$ cat config.mk
export PLATFORM = ihp-sg13g2
export DESIGN_NAME = seq_multiplier_32b_flat
export DESIGN_NICKNAME = d
export VERILOG_FILES = /design/src/rtl/seq_multiplier_32b_pkg.sv /design/src/rtl/seq_multiplier_32b_if.sv /design/src/rtl/seq_multiplier_32b_adder.sv /design/src/rtl/seq_multiplier_32b.sv /design/src/flat_wrapper.sv
export SDC_FILE = /design/constraint.sdc
export NUM_CORES = 1
export LEC_CHECK = 0
export BUFFER_PORTS_ARGS = -buffer_cell sg13g2_buf_4
export CORE_ASPECT_RATIO = 2
export CORE_UTILIZATION = 47
export CTS_BUF_LIST = sg13g2_buf_16
export DETAILED_ROUTE_END_ITERATION = 10
export MAX_ROUTING_LAYER = Metal4
export PLACE_DENSITY = 0.69
export SYNTH_ARGS = -nofsm -noshare
export SYNTH_HDL_FRONTEND = slang
export SYNTH_HIERARCHICAL = 1
export SYNTH_SLANG_ARGS = --single-unit
$ cat constraint.sdc
create_clock -name clk -period 5.6 [get_ports clk]
set_input_delay 1.68 -clock clk [delete_from_list [all_inputs] [get_ports clk]]
set_output_delay 1.68 -clock clk [all_outputs]
set_load 0.1 [all_outputs]
$ cat src/rtl/seq_multiplier_32b_pkg.sv
// Shared constants and FSM encoding for the sequential shift-add multiplier.
package seq_multiplier_32b_pkg;

   localparam int unsigned DefaultWidth = 32;

   typedef enum logic [1:0] {
      StIdle = 2'b00,
      StCalc = 2'b01,
      StDone = 2'b10
   } state_e;

   // Counter must hold values 0..width-1 with one bit of headroom.
   function automatic int unsigned cnt_width(input int unsigned width);
      return $clog2(width) + 1;
   endfunction

   localparam int unsigned DefaultCntWidth = cnt_width(DefaultWidth);

endpackage

$ cat src/rtl/seq_multiplier_32b_if.sv
// Request/response bundle between a multiply requester and seq_multiplier_32b.
interface seq_multiplier_32b_if
   import seq_multiplier_32b_pkg::*;
#(
   parameter int unsigned WIDTH = DefaultWidth
);

   logic               start;
   logic [WIDTH-1:0]   a;
   logic [WIDTH-1:0]   b;
   logic               busy;
   logic               done;
   logic [2*WIDTH-1:0] product;
   logic [WIDTH-1:0]   result;

   modport master (
      output start, a, b,
      input  busy, done, product, result
   );

   modport slave (
      input  start, a, b,
      output busy, done, product, result
   );

endinterface

$ cat src/rtl/seq_multiplier_32b_adder.sv
// Partial-sum adder: WIDTH-bit unsigned add with carry-out.
module adder_32b #(
   parameter int unsigned WIDTH = 32
) (
   input  logic [WIDTH-1:0] x,
   input  logic [WIDTH-1:0] y,
   output logic [WIDTH-1:0] sum,
   output logic             carry
);

   assign {carry, sum} = {1'b0, x} + {1'b0, y};

endmodule

$ cat src/rtl/seq_multiplier_32b.sv
// Sequential unsigned multiplier: one shift-add step per cycle, WIDTH steps per product.
module seq_multiplier_32b
   import seq_multiplier_32b_pkg::*;
#(
   parameter int unsigned WIDTH = DefaultWidth
) (
   input logic                clk,
   input logic                rst_n,
   seq_multiplier_32b_if.slave bus
);

   localparam int unsigned CntW = cnt_width(WIDTH);

   state_e               state_q;
   logic [WIDTH-1:0]     mcand_q;
   logic [WIDTH-1:0]     mplier_q;
   logic [2*WIDTH-1:0]   acc_q;
   logic [2*WIDTH-1:0]   product_q;
   logic [CntW-1:0]      cnt_q;
   logic                 busy_q;
   logic                 done_q;

   logic [WIDTH-1:0]     addend;
   logic [WIDTH-1:0]     sum;
   logic                 carry;
   logic [2*WIDTH-1:0]   acc_d;
   logic                 last_step;

   assign addend = mplier_q[0] ? mcand_q : '0;

   adder_32b #(
      .WIDTH (WIDTH)
   ) u_adder (
      .x     (acc_q[2*WIDTH-1:WIDTH]),
      .y     (addend),
      .sum   (sum),
      .carry (carry)
   );

   // Carry-out becomes the new MSB; the bit leaving the upper half lands in the lower half.
   assign acc_d     = {carry, sum, acc_q[WIDTH-1:1]};
   assign last_step = (cnt_q == CntW'(WIDTH - 1));

   always_ff @(posedge clk or negedge rst_n) begin
      if (!rst_n) begin
         state_q   <= StIdle;
         mcand_q   <= '0;
         mplier_q  <= '0;
         acc_q     <= '0;
         product_q <= '0;
         cnt_q     <= '0;
         busy_q    <= 1'b0;
         done_q    <= 1'b0;
      end else begin
         done_q <= 1'b0;
         unique case (state_q)
            StIdle, StDone: begin
               if (bus.start) begin
                  mcand_q  <= bus.a;
                  mplier_q <= bus.b;
                  acc_q    <= '0;
                  cnt_q    <= '0;
                  busy_q   <= 1'b1;
                  state_q  <= StCalc;
               end else begin
                  state_q  <= StIdle;
               end
            end
            StCalc: begin
               acc_q    <= acc_d;
               mplier_q <= mplier_q >> 1;
               cnt_q    <= cnt_q + 1'b1;
               if (last_step) begin
                  product_q <= acc_d;
                  done_q    <= 1'b1;
                  busy_q    <= 1'b0;
                  state_q   <= StDone;
               end
            end
            default: begin
               busy_q  <= 1'b0;
               state_q <= StIdle;
            end
         endcase
      end
   end

   assign bus.busy    = busy_q;
   assign bus.done    = done_q;
   assign bus.product = product_q;
   assign bus.result  = product_q[WIDTH-1:0];

endmodule

$ cat src/flat_wrapper.sv
// flat-port wrapper written by rule: the top's interface ports become plain ports
module seq_multiplier_32b_flat import seq_multiplier_32b_pkg::*;
#(
   parameter int unsigned WIDTH = DefaultWidth
)
  (clk, rst_n, bus_start, bus_a, bus_b, bus_busy, bus_done, bus_product, bus_result);
  seq_multiplier_32b_if #(.WIDTH(WIDTH)) bus_i ();
  input logic clk;
  input logic rst_n;
  input wire logic [$bits(bus_i.start)-1:0] bus_start;
  input wire logic [$bits(bus_i.a)-1:0] bus_a;
  input wire logic [$bits(bus_i.b)-1:0] bus_b;
  output wire logic [$bits(bus_i.busy)-1:0] bus_busy;
  output wire logic [$bits(bus_i.done)-1:0] bus_done;
  output wire logic [$bits(bus_i.product)-1:0] bus_product;
  output wire logic [$bits(bus_i.result)-1:0] bus_result;
  assign bus_i.start = bus_start;
  assign bus_i.a = bus_a;
  assign bus_i.b = bus_b;
  assign bus_busy = bus_i.busy;
  assign bus_done = bus_i.done;
  assign bus_product = bus_i.product;
  assign bus_result = bus_i.result;
  seq_multiplier_32b #(.WIDTH(WIDTH)) u_core (.clk(clk), .rst_n(rst_n), .bus(bus_i));
endmodule
* Yosys cells after proc, flatten, opt, wreduce, memory -nomap -nowiden
Cells that the tools add are included.
** Storage, ports and cells
- Flip-flop bits (word level) :: 202
- Bits of input ports :: 67
- Output and inout port bits :: 98
- Word-level logic and storage cells :: 37
** Cells by class
- $add $sub $neg :: 2
- Equal/unequal tests :: 5
- Multiplexer cells :: 15
- Reduce and logical (&&, ||, !) cells :: 7
** Operators by type and width (number)
- 64-bit one-hot mux with 2 select lines :: 1
- 32-bit 2-to-1 mux :: 2
- 64-bit 2-to-1 mux :: 1
- 32-bit one-hot mux with 2 select lines :: 1
- 32-bit by 32-bit adder with 33-bit output :: 1
- 6-bit one-hot mux with 2 select lines :: 1
- 2-bit AND reduction :: 4
- 6-bit by 1-bit adder with 6-bit output (second input constant) :: 1
- 6-bit by 5-bit equality test with 1-bit output (second input constant) :: 1
- 6-bit 2-to-1 mux :: 1
- 1-bit 2-to-1 mux :: 5
- 2-bit one-hot mux with 2 select lines :: 1
- 2-bit by 1-bit equality test with 1-bit output (second input constant) :: 1
- 2-bit equality test (second input constant) :: 1
- 2-bit zero test :: 1
- 2-bit 2-to-1 mux :: 1
- 2-bit by 1-bit inequality test with 1-bit output (second input constant) :: 1
- 2-bit inequality test (second input constant) :: 1
- 1-bit one-hot mux with 2 select lines :: 1
- 2-bit nonzero test :: 1
- 2-bit OR reduction :: 1

* Longest topological paths before layout
Gate-level depths: netlist of run 1.
- Depth after elaboration :: 4
- Depth in mapped cells :: 18

* Modules after synthesis
Netlist of run 1, hierarchy kept.
** Modules (own cells, without submodules)
- seq_multiplier_32b :: instances 1, cells each 680, area an instance 15489.5 µm², sequential area each 9846.7 µm²
- adder_32b :: instances 1, cells each 247, area an instance 2618.0 µm², sequential area each 0.0 µm²

* Least setup slack after synthesis of run 1
OpenSTA, ideal clock, no wires.
- Kind :: register to output
- From :: register u_core.product_q[0], in the netlist u_core/bus.product[0]
- To :: output port bus_result[0]
- Arrival time :: 0.870 ns
- Data required time :: 3.920 ns
- Setup slack :: 3.050 ns
- Cell stages (with the launch flop) :: 2
- Buffers on the path :: 1
- Path through :: dfrbpq_1 > buf_1
** RTL lines
- start: declaration :: line seq_multiplier_32b.sv:18 : logic [2*WIDTH-1:0] product_q;
- start signal: assignment :: line seq_multiplier_32b.sv:50 : product_q <= '0;
- start signal: assignment :: line seq_multiplier_32b.sv:74 : product_q <= acc_d;
- end: declaration :: line flat_wrapper.sv:16 : output wire logic [$bits(bus_i.result)-1:0] bus_result;
No word-level cell between the ends.

* Final worst setup path of run 1
- From :: register u_core.mplier_q[0]
- To :: register u_core.acc_q[62]
** On the way
- Cells in the longest elaborated chain, start to end :: 3
** RTL lines
- start: declaration :: line seq_multiplier_32b.sv:16 : logic [WIDTH-1:0] mplier_q;
- start signal: assignment :: line seq_multiplier_32b.sv:60 : mplier_q <= bus.b;
- start signal: assignment :: line seq_multiplier_32b.sv:71 : mplier_q <= mplier_q >> 1;
- 32-bit 2-to-1 mux :: line seq_multiplier_32b.sv:29 : assign addend = mplier_q[0] ? mcand_q : '0;
- via u_core.addend[3] :: line seq_multiplier_32b.sv:23 : logic [WIDTH-1:0] addend;
- 32-bit by 32-bit adder with 33-bit output :: line seq_multiplier_32b_adder.sv:11 : assign {carry, sum} = {1'b0, x} + {1'b0, y};
- via u_core.sum[31] :: line seq_multiplier_32b.sv:24 : logic [WIDTH-1:0] sum;
- 64-bit one-hot mux with 2 select lines :: line seq_multiplier_32b.sv:56 : unique case (state_q)
- end signal: assignment :: line seq_multiplier_32b.sv:49 : acc_q <= '0;
- end signal: assignment :: line seq_multiplier_32b.sv:61 : acc_q <= '0;
- end signal: assignment :: line seq_multiplier_32b.sv:70 : acc_q <= acc_d;
- end: declaration :: line seq_multiplier_32b.sv:17 : logic [2*WIDTH-1:0] acc_q;
The timed path passes the listed nets, and every way through them passes these cells.
A chain may end at the register's enable or synchronous reset.

==> summary.md, run 1 <==
| Metric | Value |
|---|---|
| GPL Wtd Cong | 0.656 |
| Highest routing layer actually used | Metal4 |
| Post-place setup slack | ~2.5 ns |
| # Taps | 0 |
| Final std cells w/o fill | between 1000 and 1500 |
| Vias in the first global route | 7255 |
| Die footprint | around 0.054 mm² |
| CTS resizes | 0 |
| Crit Path Max Fanout | 8 |
| Status | completed |
| Metal4 wire length | ~780 µm |
| Worst-case clock skew | 0.00555 ns |
| Fmax | approximately 340 MHz |
| Most common cell on crit path | a221oi_1 |
| Max-fanout violation count | 0 |
| First-iteration detailed-routing DRC count | around 360 |
| Unrepaired setup endpoints after global routing | false |
| Post-DRT Antenna Nets | 0 |
| Std cell rows | 73 |
| CTS max path bufs | 3 |
| Chip width | 174 µm |
| H-tree Lvls | 2 |
| Antenna violations before repair | 0 |
| Yosys cell types | 33 |
| Fillcell total | approximately 2000 |
| #FFs+latches synth | roughly 200 |
| Area growth syn-to-layout | 20.7% |
| Total Neg Setup Slack | 0 ns |
| Final worst setup slack | roughly 2.6 ns |
| PwrDens | roughly 230 mW/mm² |
| Post-Syn Nets | 994 |
| TritonCTS Buffers | 31 |
| Type of the worst min-delay path | reg2reg |
| Diode count | 0 |
| Final period util | ~53% |
| Endpoint class of the critical path | flop |
| CP arrival | just over 3 ns |
| Starting density of the core | 47.5% |
| Number of port buffers | 164 |
| Buf/Inv on CP | 2 |
| Share of cells above drive strength 1 | about 18% |
| Die Ht | around 310 µm |
| Sink Count | ~200 |
| Root Driver | buf_16 |
| TritonRoute pass-1 iters | 4 |
| Final worst path period need | just under 3 ns |
| Pleak | around 1200 nW |
| Total congestion overflow | 0 |
| Detailed Route WL | 33800 µm |
| CTS tree | built |
| Largest incremental delay on the critical path | 0.37 ns |
| Core area | 0.0381 mm² |
| Setup CP Type | reg2reg |
| Largest cells by area after synthesis | dfrbpq_1 (54%), mux2_1 (16%), o21ai_1 (4.6%) |
| Clk Latency, worst-skew pair | around 0.25 ns |
| Via density | just over 6 |
| Mapped Avg Cell Area | a little under 20 µm² |
| Worst EP required | approximately 5.7 ns |
| CP delay by family, top | simple AND/OR/NAND/NOR gates |
| Cells along the critical path | buf_1 > buf_1 > and2_1 > xnor2_1 > nor4_1 > a221oi_1 > and4_1 > or4_1 > and3_2 > a221oi_1 > a221oi_1 > or3_1 > a221oi_1 > nor3_2 > xnor2_1 > nand2_1 > o21ai_1 |
| Final setup vio count | 0 |
| CTS Hold Bufs | 0 |
| Util after Layout | 57.3% |
| I/O pins | roughly 170 |
| Count of nets after finishing | about 1200 |
| Reg clk slew, reported paths | roughly 0.030 ns |
| Max_slew headroom | around four fifths |
| Yosys top cell area share | 54.4% |
| Wl on Metal2 | 19900 µm |
| Cell type with the largest total area after synthesis | dfrbpq_1 |
| Max rail drop VDD | approximately 2.2 mV |
| Postcts setup bufs | 0 |
| Cells after DPL | roughly 1100 |
| Max cap viols | 0 |
| DRC viols | 0 |
| Vias after detailed routing | approximately 7000 |
| Max Slew Vio Count | 0 |
| Post-Syn Instances | 927 |
| Avg WL per Cell | ~30 µm |
| Measured slew at the worst slew-check pin | 0.540 ns |
| Detailed Place HPWL | about 27000 µm |
| CP max-delay cell | a221oi_1 |
| Final hold violation count | 0 |
| Synthesized cell area | 0.0181 mm² |
| Metal3 routed WL | roughly 13000 µm |
| Register area share after synthesis | between 50% and 60% |
| Largest net degree at the start of global routing | 9 |
| Startpoint Class | flop |
| First-pass GRT wire length | about 52000 µm |
| All-layer global routing usage | a little under an eighth |
| Yosys Warn Count | 5 |
==> metal layers <==
metal	up-vias	track usage [%]
Metal3	112	11.2
Metal1	3681	-
Metal2	3183	23.6
Metal5	-	-
Metal4	0	0.0498
==> tightest hold or removal path: stages, from the launching register on <==
cell and delay (ns):
dfrbpq_1 0.17, nand3_1 0.04, o21ai_1 0.04
==> cell type report <==
type                            instances  area (µm²)  share of cell area [%]
Inverter                               72         392                    1.79
Timing Repair Buffer                  250        3000                    13.7
Multi-Input combinational cell        578        7060                    32.3
Sequential cell                       201        9850                    45.1
Clock inverter                          1        5.44                  0.0249
Clock buffer                           34        1540                    7.06
==> cell usage after synthesis <==
| master | instances |
|---|---|
| mux2_1 | 160 |
| and4_1 | 3 |
| dfrbpq_1 | 201 |
| nor2_1 | 21 |
| a221oi_1 | 8 |
| buf_8 | 1 |
| or2_1 | 5 |
| or3_1 | 3 |
| nand2_1 | 77 |
| and3_2 | 1 |
| nor3_2 | 1 |
| buf_1 | 56 |
| a21o_2 | 1 |
| buf_16 | 5 |
| buf_2 | 10 |
| nand3_1 | 26 |
| o21ai_1 | 92 |
| nand2b_1 | 8 |
| nor4_1 | 3 |
| and2_1 | 36 |
| xor2_1 | 26 |
| a21oi_1 | 23 |
| a21oi_2 | 1 |
| a22oi_1 | 6 |
| or4_1 | 2 |
| nor2b_1 | 5 |
| buf_4 | 4 |
| xnor2_1 | 38 |
| nand4_1 | 1 |
| and3_1 | 6 |
| a21o_1 | 15 |
| nor3_1 | 10 |
| inv_1 | 72 |
==> kinds of logic after synthesis <==
family	share of synthesized area, %
buffers and inverters	6.61
AND/OR/NAND/NOR	9.87
XOR/XNOR	5.13
flip-flops	54.4
multiplexers	16.0
AO/OA/AOI/OAI	7.97
==> power breakdown <==
group	internal, mW	switching [mW]
combinational	0.536	0.673
sequential	2.42	0.200
clock	0.883	0.420
==> registers in the layout (all words and copies together) (netlist names) <==
| register | count |
|---|---|
| u_core/cnt_q | 6 |
| u_core/acc_q | 63 |
| u_core/bus.busy | 1 |
| u_core/bus.done | 1 |
| u_core/mcand_q | 32 |
| u_core/mplier_q | 32 |
| u_core/bus.product | 64 |
| u_core/state_q | 2 |
==> metrics by stage <==
| step | hold WS (ns) | power (mW) | instance area (µm²) |
|---|---|---|---|
| floorplan | 0.266 | 3.50 | 18100 |
| global placement | 0.280 | 3.82 | 20300 |
| detailed placement | 0.286 | 3.84 | 20300 |
| CTS | 0.293 | 5.16 | 21900 |
| global route | 0.306 | 5.36 | 21900 |
| finish | 0.291 | 5.13 | 21900 |
==> placed cells by master, fill, tap and decap left out, types with 10 or more instances in the layout <==
| cell | netlist | final |
|---|---|---|
| dfrbpq_1 | 201 | 201 |
| buf_4 | 4 | 164 |
| mux2_1 | 160 | 160 |
| o21ai_1 | 92 | 92 |
| buf_1 | 56 | 86 |
| nand2_1 | 77 | 77 |
| inv_1 | 72 | 73 |
| xnor2_1 | 38 | 38 |
| and2_1 | 36 | 36 |
| buf_16 | 5 | 34 |
| nand3_1 | 26 | 26 |
| xor2_1 | 26 | 26 |
| a21oi_1 | 23 | 23 |
| nor2_1 | 21 | 21 |
| a21o_1 | 15 | 15 |
| nor3_1 | 10 | 10 |
==> final timing paths <==
| check | depth (start not counted) | slack, ns | startpoint | end |
|---|---|---|---|---|
| worst max-delay path | 17 | 2.62 | u_core/mplier_q[0]$_DFFE_PN0P_ | u_core/acc_q[62]$_DFFE_PN0P_ |
| worst min-delay path | 2 | 0.29 | u_core/acc_q[1]$_DFFE_PN0P_ | u_core/acc_q[1]$_DFFE_PN0P_ |
| worst max register to register | 17 | 2.62 | u_core/mplier_q[0]$_DFFE_PN0P_ | u_core/acc_q[62]$_DFFE_PN0P_ |
| worst min register to register | 2 | 0.29 | u_core/acc_q[1]$_DFFE_PN0P_ | u_core/acc_q[1]$_DFFE_PN0P_ |
| max in group asynchronous | 6 | 2.77 | rst_n | u_core/mplier_q[15]$_DFFE_PN0P_ |
| min in group asynchronous | 2 | 1.82 | rst_n | u_core/bus.product[61]$_DFFE_PN0P_ |
No activity file was read; power rests on OpenSTA's default activity.
==> inputs of run 2 (changes only) <==
- clock period: 5.6 -> 3 ns (I/O delays scaled with it)
==> run 2 against run 1 <==
Effect of this change:
- register-to-register slack worse by 2.3 ns
- cell area up 0.25%
- utilization up 0.14 points
- global-route usage down 0.28 points
- sequential share of layout area down 0.11 points
- critical path type unchanged
- via count down 1.3%
- sequential cell count unchanged
==> summary.md, run 2 (synthesized netlist as in run 1, its figures left out) <==
| Metric | Value |
|---|---|
| Total Neg Setup Slack | 0 ns (unchanged) |
| Vias after detailed routing | 6886 (-1.3%) |
| Metal2 Use GR | 22.7% (-0.91 points) |
| Count of nets after finishing | 1207 (+0.50%) |
| Largest incremental delay on the critical path | 0.37 ns (about the same) |
| Diode count | 0 (unchanged) |
| Metal4 Usage GRT | 0.0498% (unchanged) |
| Sink Count | 201 (unchanged) |
| Final setup vio count | 0 (unchanged) |
| Chip width | 174 µm (unchanged) |
| Largest net degree at the start of global routing | 9 (unchanged) |
| # Taps | 0 (unchanged) |
| CTS max path bufs | 3 (unchanged) |
| Type of the worst min-delay path | reg2reg |
| Max-fanout violation count | 0 (unchanged) |
| Via density | 6.03 (-1.8%) |
| Cells after DPL | 1107 (+0.54%) |
| Worst Reg-to-Reg Cells | 14 (-3) |
| Postcts setup bufs | 0 (unchanged) |
| Psw | 2.39 mW (+85%) |
| Combinational share of power | 23.4% (about the same) |
| Reg power frac | 51.1% (about the same) |
| Clk Latency, worst-skew pair | 0.25 ns (about the same) |
| Worst Hold Depth | 2 (unchanged) |
| Core area | 0.0381 mm² (unchanged) |
| Worst-case clock skew | 0.00516 ns (-0.000394 ns) |
| CTS Hold Bufs | 0 (unchanged) |
| Worst EP required | 3.13 ns (-2.57 ns) |
| Final worst path period need | 2.67 ns (-0.312 ns) |
| Avg WL per Cell | 28.6 µm (-3.7%) |
| Detailed Place HPWL | 26000 µm (-3.5%) |
| Commonest non-fill, non-tap cell in the layout | dfrbpq_1 |
| Internal Pwr Total | 7.17 mW (+87%) |
| Measured slew at the worst slew-check pin | 0.439 ns (-0.101 ns) |
| First-iteration detailed-routing DRC count | 314 (-14%) |
| Status | completed |
| CP max-delay cell | nor4_1 |
| Final std cells w/o fill | 1142 (+0.53%) |
| Clock Power Share | 25.5% (about the same) |
| Starting density of the core | 47.5% (unchanged) |
| Max cap viols | 0 (unchanged) |
| I/O pins | 165 (unchanged) |
| WP depth | 14 (-3) |
| Final period util | 89.0% (+36 points) |
| Metal3 GRT Util | 11.2% (-0.013 points) |
| Multi-input gate area | 0.00706 mm² (unchanged) |
| Most used routing layer | Metal2 |
| Total congestion overflow | 0 (unchanged) |
| Antenna violations before repair | 0 (unchanged) |
| Area growth syn-to-layout | 21.0% |
| GPL Wtd Cong | 0.664 (+1.2%) |
| TritonRoute pass-1 iters | 4 (unchanged) |
| Post-DRT Antenna Nets | 0 (unchanged) |
| Fmax | 374 MHz (+12%) |
| Die footprint | 0.0543 mm² (unchanged) |
| Max_slew headroom | 82.5% (+4.0 points) |
| Share of cells above drive strength 1 | 18.0% (+0.17 points) |
| CP arrival | 2.80 ns (-0.28 ns) |
| Startpoint Class | flop |
| Std cell rows | 73 (unchanged) |
| Number of port buffers | 164 (unchanged) |
| FF+latch area | 0.00985 mm² (unchanged) |
| TritonCTS Buffers | 31 (unchanged) |
| Endpoint class of the critical path | flop |
| Max Slew Vio Count | 0 (unchanged) |
| Pleak | 1180 nW (+0.19%) |
| CP delay by family, top | simple AND/OR/NAND/NOR gates |
| Commonest non-fill, non-tap cells in the layout | dfrbpq_1 (201), buf_4 (165), mux2_1 (160), o21ai_1 (92), buf_1 (89) |
| Setup CP Type | reg2reg |
| Max reg flops | 64 (unchanged) |
| CTS tree | built |
| PwrDens | 436 mW/mm² (+86%) |
| Cells along the critical path | buf_1 > buf_1 > buf_1 > and2_1 > xnor2_1 > nor4_1 > nor2_1 > a221oi_1 > a221oi_1 > or3_1 > a221oi_1 > nor3_2 > xnor2_1 > mux2_1 |
| Die Ht | 313 µm (unchanged) |
| CTS resizes | 0 (unchanged) |
| All-layer global routing usage | 11.3% (-0.28 points) |
| Final hold violation count | 0 (unchanged) |
| Unrepaired setup endpoints after global routing | false |
| Fillcell total | 1979 (-0.85%) |
| H-tree Lvls | 2 (unchanged) |
| Buf/Inv on CP | 3 (+1) |
| Vias in the first global route | 7399 (+2.0%) |
| Max rail drop VDD | 6.32 mV (+190%) |
| DRC viols | 0 (unchanged) |
| R2r setup slk | 0.33 ns (-2.29 ns) |
| Net Sw Frac | 25.0% (-0.19 points) |
| Detailed Route WL | 32700 µm (-3.2%) |
| Reg clk slew, reported paths | 0.03 ns (about the same) |
| First-pass GRT wire length | 51600 µm (-0.91%) |
| Crit Path Max Fanout | 8 (unchanged) |
| Root Driver | buf_16 |
run 2: changes by cell type in the layout (fill, tap and decap cells not counted), sizes merged:
cell and change:
buf +6
run 2: power groups by stage:
stage          Clock (mW)  Combinational, mW  Sequential (mW)
2_1_floorplan           0               1.66             4.87
3_3_place_gp            0               2.19             4.91
3_5_place_dp            0               2.23             4.92
4_1_cts              2.46               2.24             4.90
5_1_grt              2.56               2.49             4.96
6_report             2.44               2.24             4.89
run 2: path summary, 6_finish.rpt:
check,end,startpoint
hold / removal,u_core/acc_q[16]$_DFFE_PN0P_,u_core/acc_q[17]$_DFFE_PN0P_
min in group asynchronous,u_core/bus.product[39]$_DFFE_PN0P_,rst_n
hold reg to reg,u_core/acc_q[16]$_DFFE_PN0P_,u_core/acc_q[17]$_DFFE_PN0P_
max in group asynchronous,u_core/acc_q[30]$_DFFE_PN0P_,rst_n
setup / recovery,u_core/bus.product[62]$_DFFE_PN0P_,u_core/mplier_q[0]$_DFFE_PN0P_
setup reg to reg,u_core/bus.product[62]$_DFFE_PN0P_,u_core/mplier_q[0]$_DFFE_PN0P_
run 2: routing by layer:
metal,routed length [µm],vias to the layer above
Metal3,13100,88
Metal5,0,-
Metal1,-,3696
Metal2,19100,3102
Metal4,523,0
run 2: worst reg2reg max path, stage by stage, from the launching register on:
cell and delay (ns):
dfrbpq_1 0.28, buf_1 0.15, buf_1 0.19, buf_1 0.20, and2_1 0.18, xnor2_1 0.12, nor4_1 0.37, nor2_1 0.09
a221oi_1 0.21, a221oi_1 0.14, or3_1 0.19, a221oi_1 0.12, nor3_2 0.08, xnor2_1 0.12, mux2_1 0.12
run 2: per-stage QoR:
stage / hold slack (ns) / power, mW / instance area (µm²) / util [%] / setup WS (ns)
floorplan: 0.266 / 6.53 / 18100 / - / 0.627
global placement: 0.287 / 7.10 / 20400 / 53.4 / 0.446
detailed placement: 0.288 / 7.15 / 20400 / 53.4 / 0.350
CTS: 0.296 / 9.60 / 21900 / 57.4 / 0.338
global route: 0.311 / 10.0 / 21900 / 57.4 / 0.0246
finish: 0.295 / 9.56 / 21900 / 57.4 / 0.330
run 2: layout make-up:
cell class	count	share of cell area, %
clock buffers	34	7.04
flip-flops and latches	201	44.9
inverters	72	1.79
clock inverters	1	0.0248
multi-input cells	578	32.2
repair buffers	256	14.0
==> inputs of run 3 (changes only) <==
- CTS_CLUSTER_DIAMETER: not set -> 200
- PLACE_DENSITY: 0.69 -> 0.68
- SYNTH_HIERARCHICAL: 1 -> not set
==> run 3 against run 2 <==
Effect of this change:
- critical path type unchanged
- synthesized cell count is 42% higher
- die area is 12% higher
- first-iteration DRC count is 100% higher
- cell area is 11% higher
- via count is 41% higher
- clock power hardly changed
- register-to-register slack better by 0.48 ns
- critical path depth is 4 lower
- critical endpoint is now u_core.bus.product[63]$_DFFE_PN0P_
==> summary.md, run 3 <==
| Metric | Value |
|---|---|
| Status | completed |
| Root Driver | buf_16 |
| Metal3 GRT Util | 11.7% (+0.51 points) |
| Mapped Avg Cell Area | 15.7 µm² (-20%) |
| Core area | 0.0436 mm² (+14%) |
| Cells after DPL | 1483 (+34%) |
| CTS tree | built |
| Max-fanout violation count | 0 (unchanged) |
| Synthesized cell area | 0.0207 mm² (+14%) |
| Total Neg Setup Slack | 0 ns (unchanged) |
| Setup CP Type | reg2reg |
| Hold slack | 0.283 ns (-0.0123 ns) |
| Endpoint class of the critical path | flop |
| Total congestion overflow | 0 (unchanged) |
| Measured slew at the worst slew-check pin | 0.449 ns (+0.00995 ns) |
| First-iteration detailed-routing DRC count | 631 (+100%) |
| Fmax | 457 MHz (+22%) |
| Unrepaired setup endpoints after global routing | false |
| Multi-input gate area | 0.00910 mm² (+29%) |
| Starting density of the core | 47.4% (-0.050 points) |
| H-tree Lvls | 2 (unchanged) |
| Wl on Metal2 | 24100 µm (+26%) |
| Yosys Warn Count | 1 (-4) |
| Design Power | 13.8 mW (+44%) |
| Detailed Place HPWL | 34000 µm (+31%) |
| Vias after detailed routing | 9707 (+41%) |
| Yosys cell types | 36 (+9.1%) |
| Util after Layout | 55.8% (-1.7 points) |
| Metal3 routed WL | 15900 µm (+22%) |
| Vias in the first global route | 9386 (+27%) |
| Post-DRT Antenna Nets | 0 (unchanged) |
| Pleak | 1360 nW (+15%) |
| Share of cells above drive strength 1 | 14.1% (-3.9 points) |
| TritonCTS Buffers | 31 (unchanged) |
| Max Slew Vio Count | 0 (unchanged) |
| Detailed Route WL | 42300 µm (+29%) |
| Type of the worst min-delay path | reg2reg |
| FF+latch area | 0.00985 mm² (unchanged) |
| Postcts setup bufs | 0 (unchanged) |
| I/O pins | 165 (unchanged) |
| Std cell rows | 78 (+6.8%) |
| CTS resizes | 0 (unchanged) |
| Fillcell total | 2398 (+21%) |
| Largest cells by area after synthesis | dfrbpq_1 (48%), o21ai_1 (7.7%), nand2_1 (6.0%) |
| Area growth syn-to-layout | 17.6% |
| DRC viols | 0 (unchanged) |
| Max reg flops | 64 (unchanged) |
| TritonRoute pass-1 iters | 5 (+1) |
| Post-synth top flop | dfrbpq_1 |
| First-pass GRT wire length | 65100 µm (+26%) |
| Chip width | 183 µm (+5.5%) |
| Avg WL per Cell | 27.8 µm (-2.8%) |
| Diode count | 0 (unchanged) |
| Final hold violation count | 0 (unchanged) |
| Clk Latency, worst-skew pair | 0.26 ns (about the same) |
| Cell type with the largest total area after synthesis | dfrbpq_1 |
| Commonest non-fill, non-tap cells in the layout | dfrbpq_1 (201), o21ai_1 (176), nand2_1 (170), buf_4 (165), buf_1 (144) |
| # Taps | 0 (unchanged) |
| Crit Path Max Fanout | 7 (-1) |
| Final period util | 73.0% (-16 points) |
| Final worst path period need | 2.19 ns (-0.480 ns) |
| Commonest non-fill, non-tap cell in the layout | dfrbpq_1 |
| Worst-case clock skew | 0.0120 ns (+0.00689 ns) |
| CTS Hold Bufs | 0 (unchanged) |
| Top cells by count, synth | dfrbpq_1 (201), o21ai_1 (176), nand2_1 (170), buf_1 (90), a21oi_1 (71) |
| GPL Wtd Cong | 0.626 (-5.6%) |
| Final std cells w/o fill | 1518 (+33%) |
| Count of nets after finishing | 1583 (+31%) |
| Reg clk slew, reported paths | 0.03 ns (about the same) |
| Via density | 6.39 (+6.1%) |
| CP arrival | 2.30 ns (-0.50 ns) |
| Most frequent cell after synthesis | dfrbpq_1 |
| Post-Syn Instances | 1318 (+42%) |
| CTS max path bufs | 3 (unchanged) |
| Max rail drop VDD | 7.65 mV (+21%) |
| #FFs+latches synth | 201 (unchanged) |
| Antenna violations before repair | 0 (unchanged) |
| Most used routing layer | Metal2 |
| Final setup vio count | 0 (unchanged) |
| Number of port buffers | 164 (unchanged) |
| Post-Syn Nets | 1385 (+39%) |
| All-layer global routing usage | 12.6% (+1.3 points) |
| Sink Count | 201 (unchanged) |
| Register area share after synthesis | 47.6% (-6.7 points) |
| Startpoint Class | flop |
| Yosys top cell area share | 47.6% (-6.7 points) |
| Die Ht | 332 µm (+6.1%) |
| Die footprint | 0.0608 mm² (+12%) |
| Worst EP required | 3.11 ns (-0.02 ns) |
| Max_slew headroom | 82.1% (-0.40 points) |
| Metal2 Use GR | 26.0% (+3.3 points) |
| Metal4 wire length | 2200 µm (+320%) |
| Largest net degree at the start of global routing | 9 (unchanged) |
| PwrDens | 566 mW/mm² (+30%) |
| Metal4 Usage GRT | 0.295% (+0.25 points) |
| Max cap viols | 0 (unchanged) |
## run 3: final cells by class
cell class | count | share of cell area (%)
flip-flops and latches | 201 | 40.5
clock buffers | 34 | 6.34
repair buffers | 314 | 14.3
inverters | 60 | 1.36
clock inverters | 1 | 0.0224
multi-input cells | 908 | 37.4
## run 3: path summary, 6_finish.rpt
kind,depth (start not counted),from,end,slack [ns]
setup / recovery,10,u_core.acc_q[42]$_DFFE_PN0P_,u_core.bus.product[63]$_DFFE_PN0P_,0.81
hold / removal,2,u_core.cnt_q[3]$_DFFE_PN0P_,u_core.cnt_q[3]$_DFFE_PN0P_,0.28
setup reg to reg,10,u_core.acc_q[42]$_DFFE_PN0P_,u_core.bus.product[63]$_DFFE_PN0P_,0.81
hold reg to reg,2,u_core.cnt_q[3]$_DFFE_PN0P_,u_core.cnt_q[3]$_DFFE_PN0P_,0.28
max in group asynchronous,4,rst_n,u_core.acc_q[4]$_DFFE_PN0P_,1.36
min in group asynchronous,2,rst_n,u_core.acc_q[48]$_DFFE_PN0P_,1.01
## run 3: stage by stage
step | cell area [µm²] | setup slack (ns)
floorplan | 20700 | 1.15
global placement | 22800 | 0.831
detailed placement | 22800 | 0.802
CTS | 24300 | 0.794
global route | 24300 | 0.617
finish | 24300 | 0.810
## run 3: cell families after synthesis
logic type / count (synthesis) / share of synthesized area, %
compound gates: 334 / 15.8
xor+xnor: 59 / 4.14
buf+inv: 209 / 8.32
flops: 201 / 47.6
mux: 57 / 5.00
simple gates: 458 / 19.1
## run 3: worst max-delay path, stage by stage, from the launching register on
cell      delay, ns
dfrbpq_1       0.23
buf_1          0.19
xor2_1         0.17
a22oi_1        0.10
o21ai_1        0.21
nand3_1        0.24
a21oi_2        0.15
nor3_2         0.11
o21ai_1        0.33
a221oi_1       0.20
o21ai_1        0.12
## run 3: power breakdown
part | switching, mW | internal, mW
sequential | 0.624 | 5.08
combinational | 3.83 | 1.77
clock | 0.807 | 1.65
total | 5.26 | 8.50
## run 3: layer usage
layer   vias up  share of wire (%)
Metal4        0                5.2
Metal3      318                 38
Metal5        -                  0
Metal1     5031                  -
Metal2     4358                 57
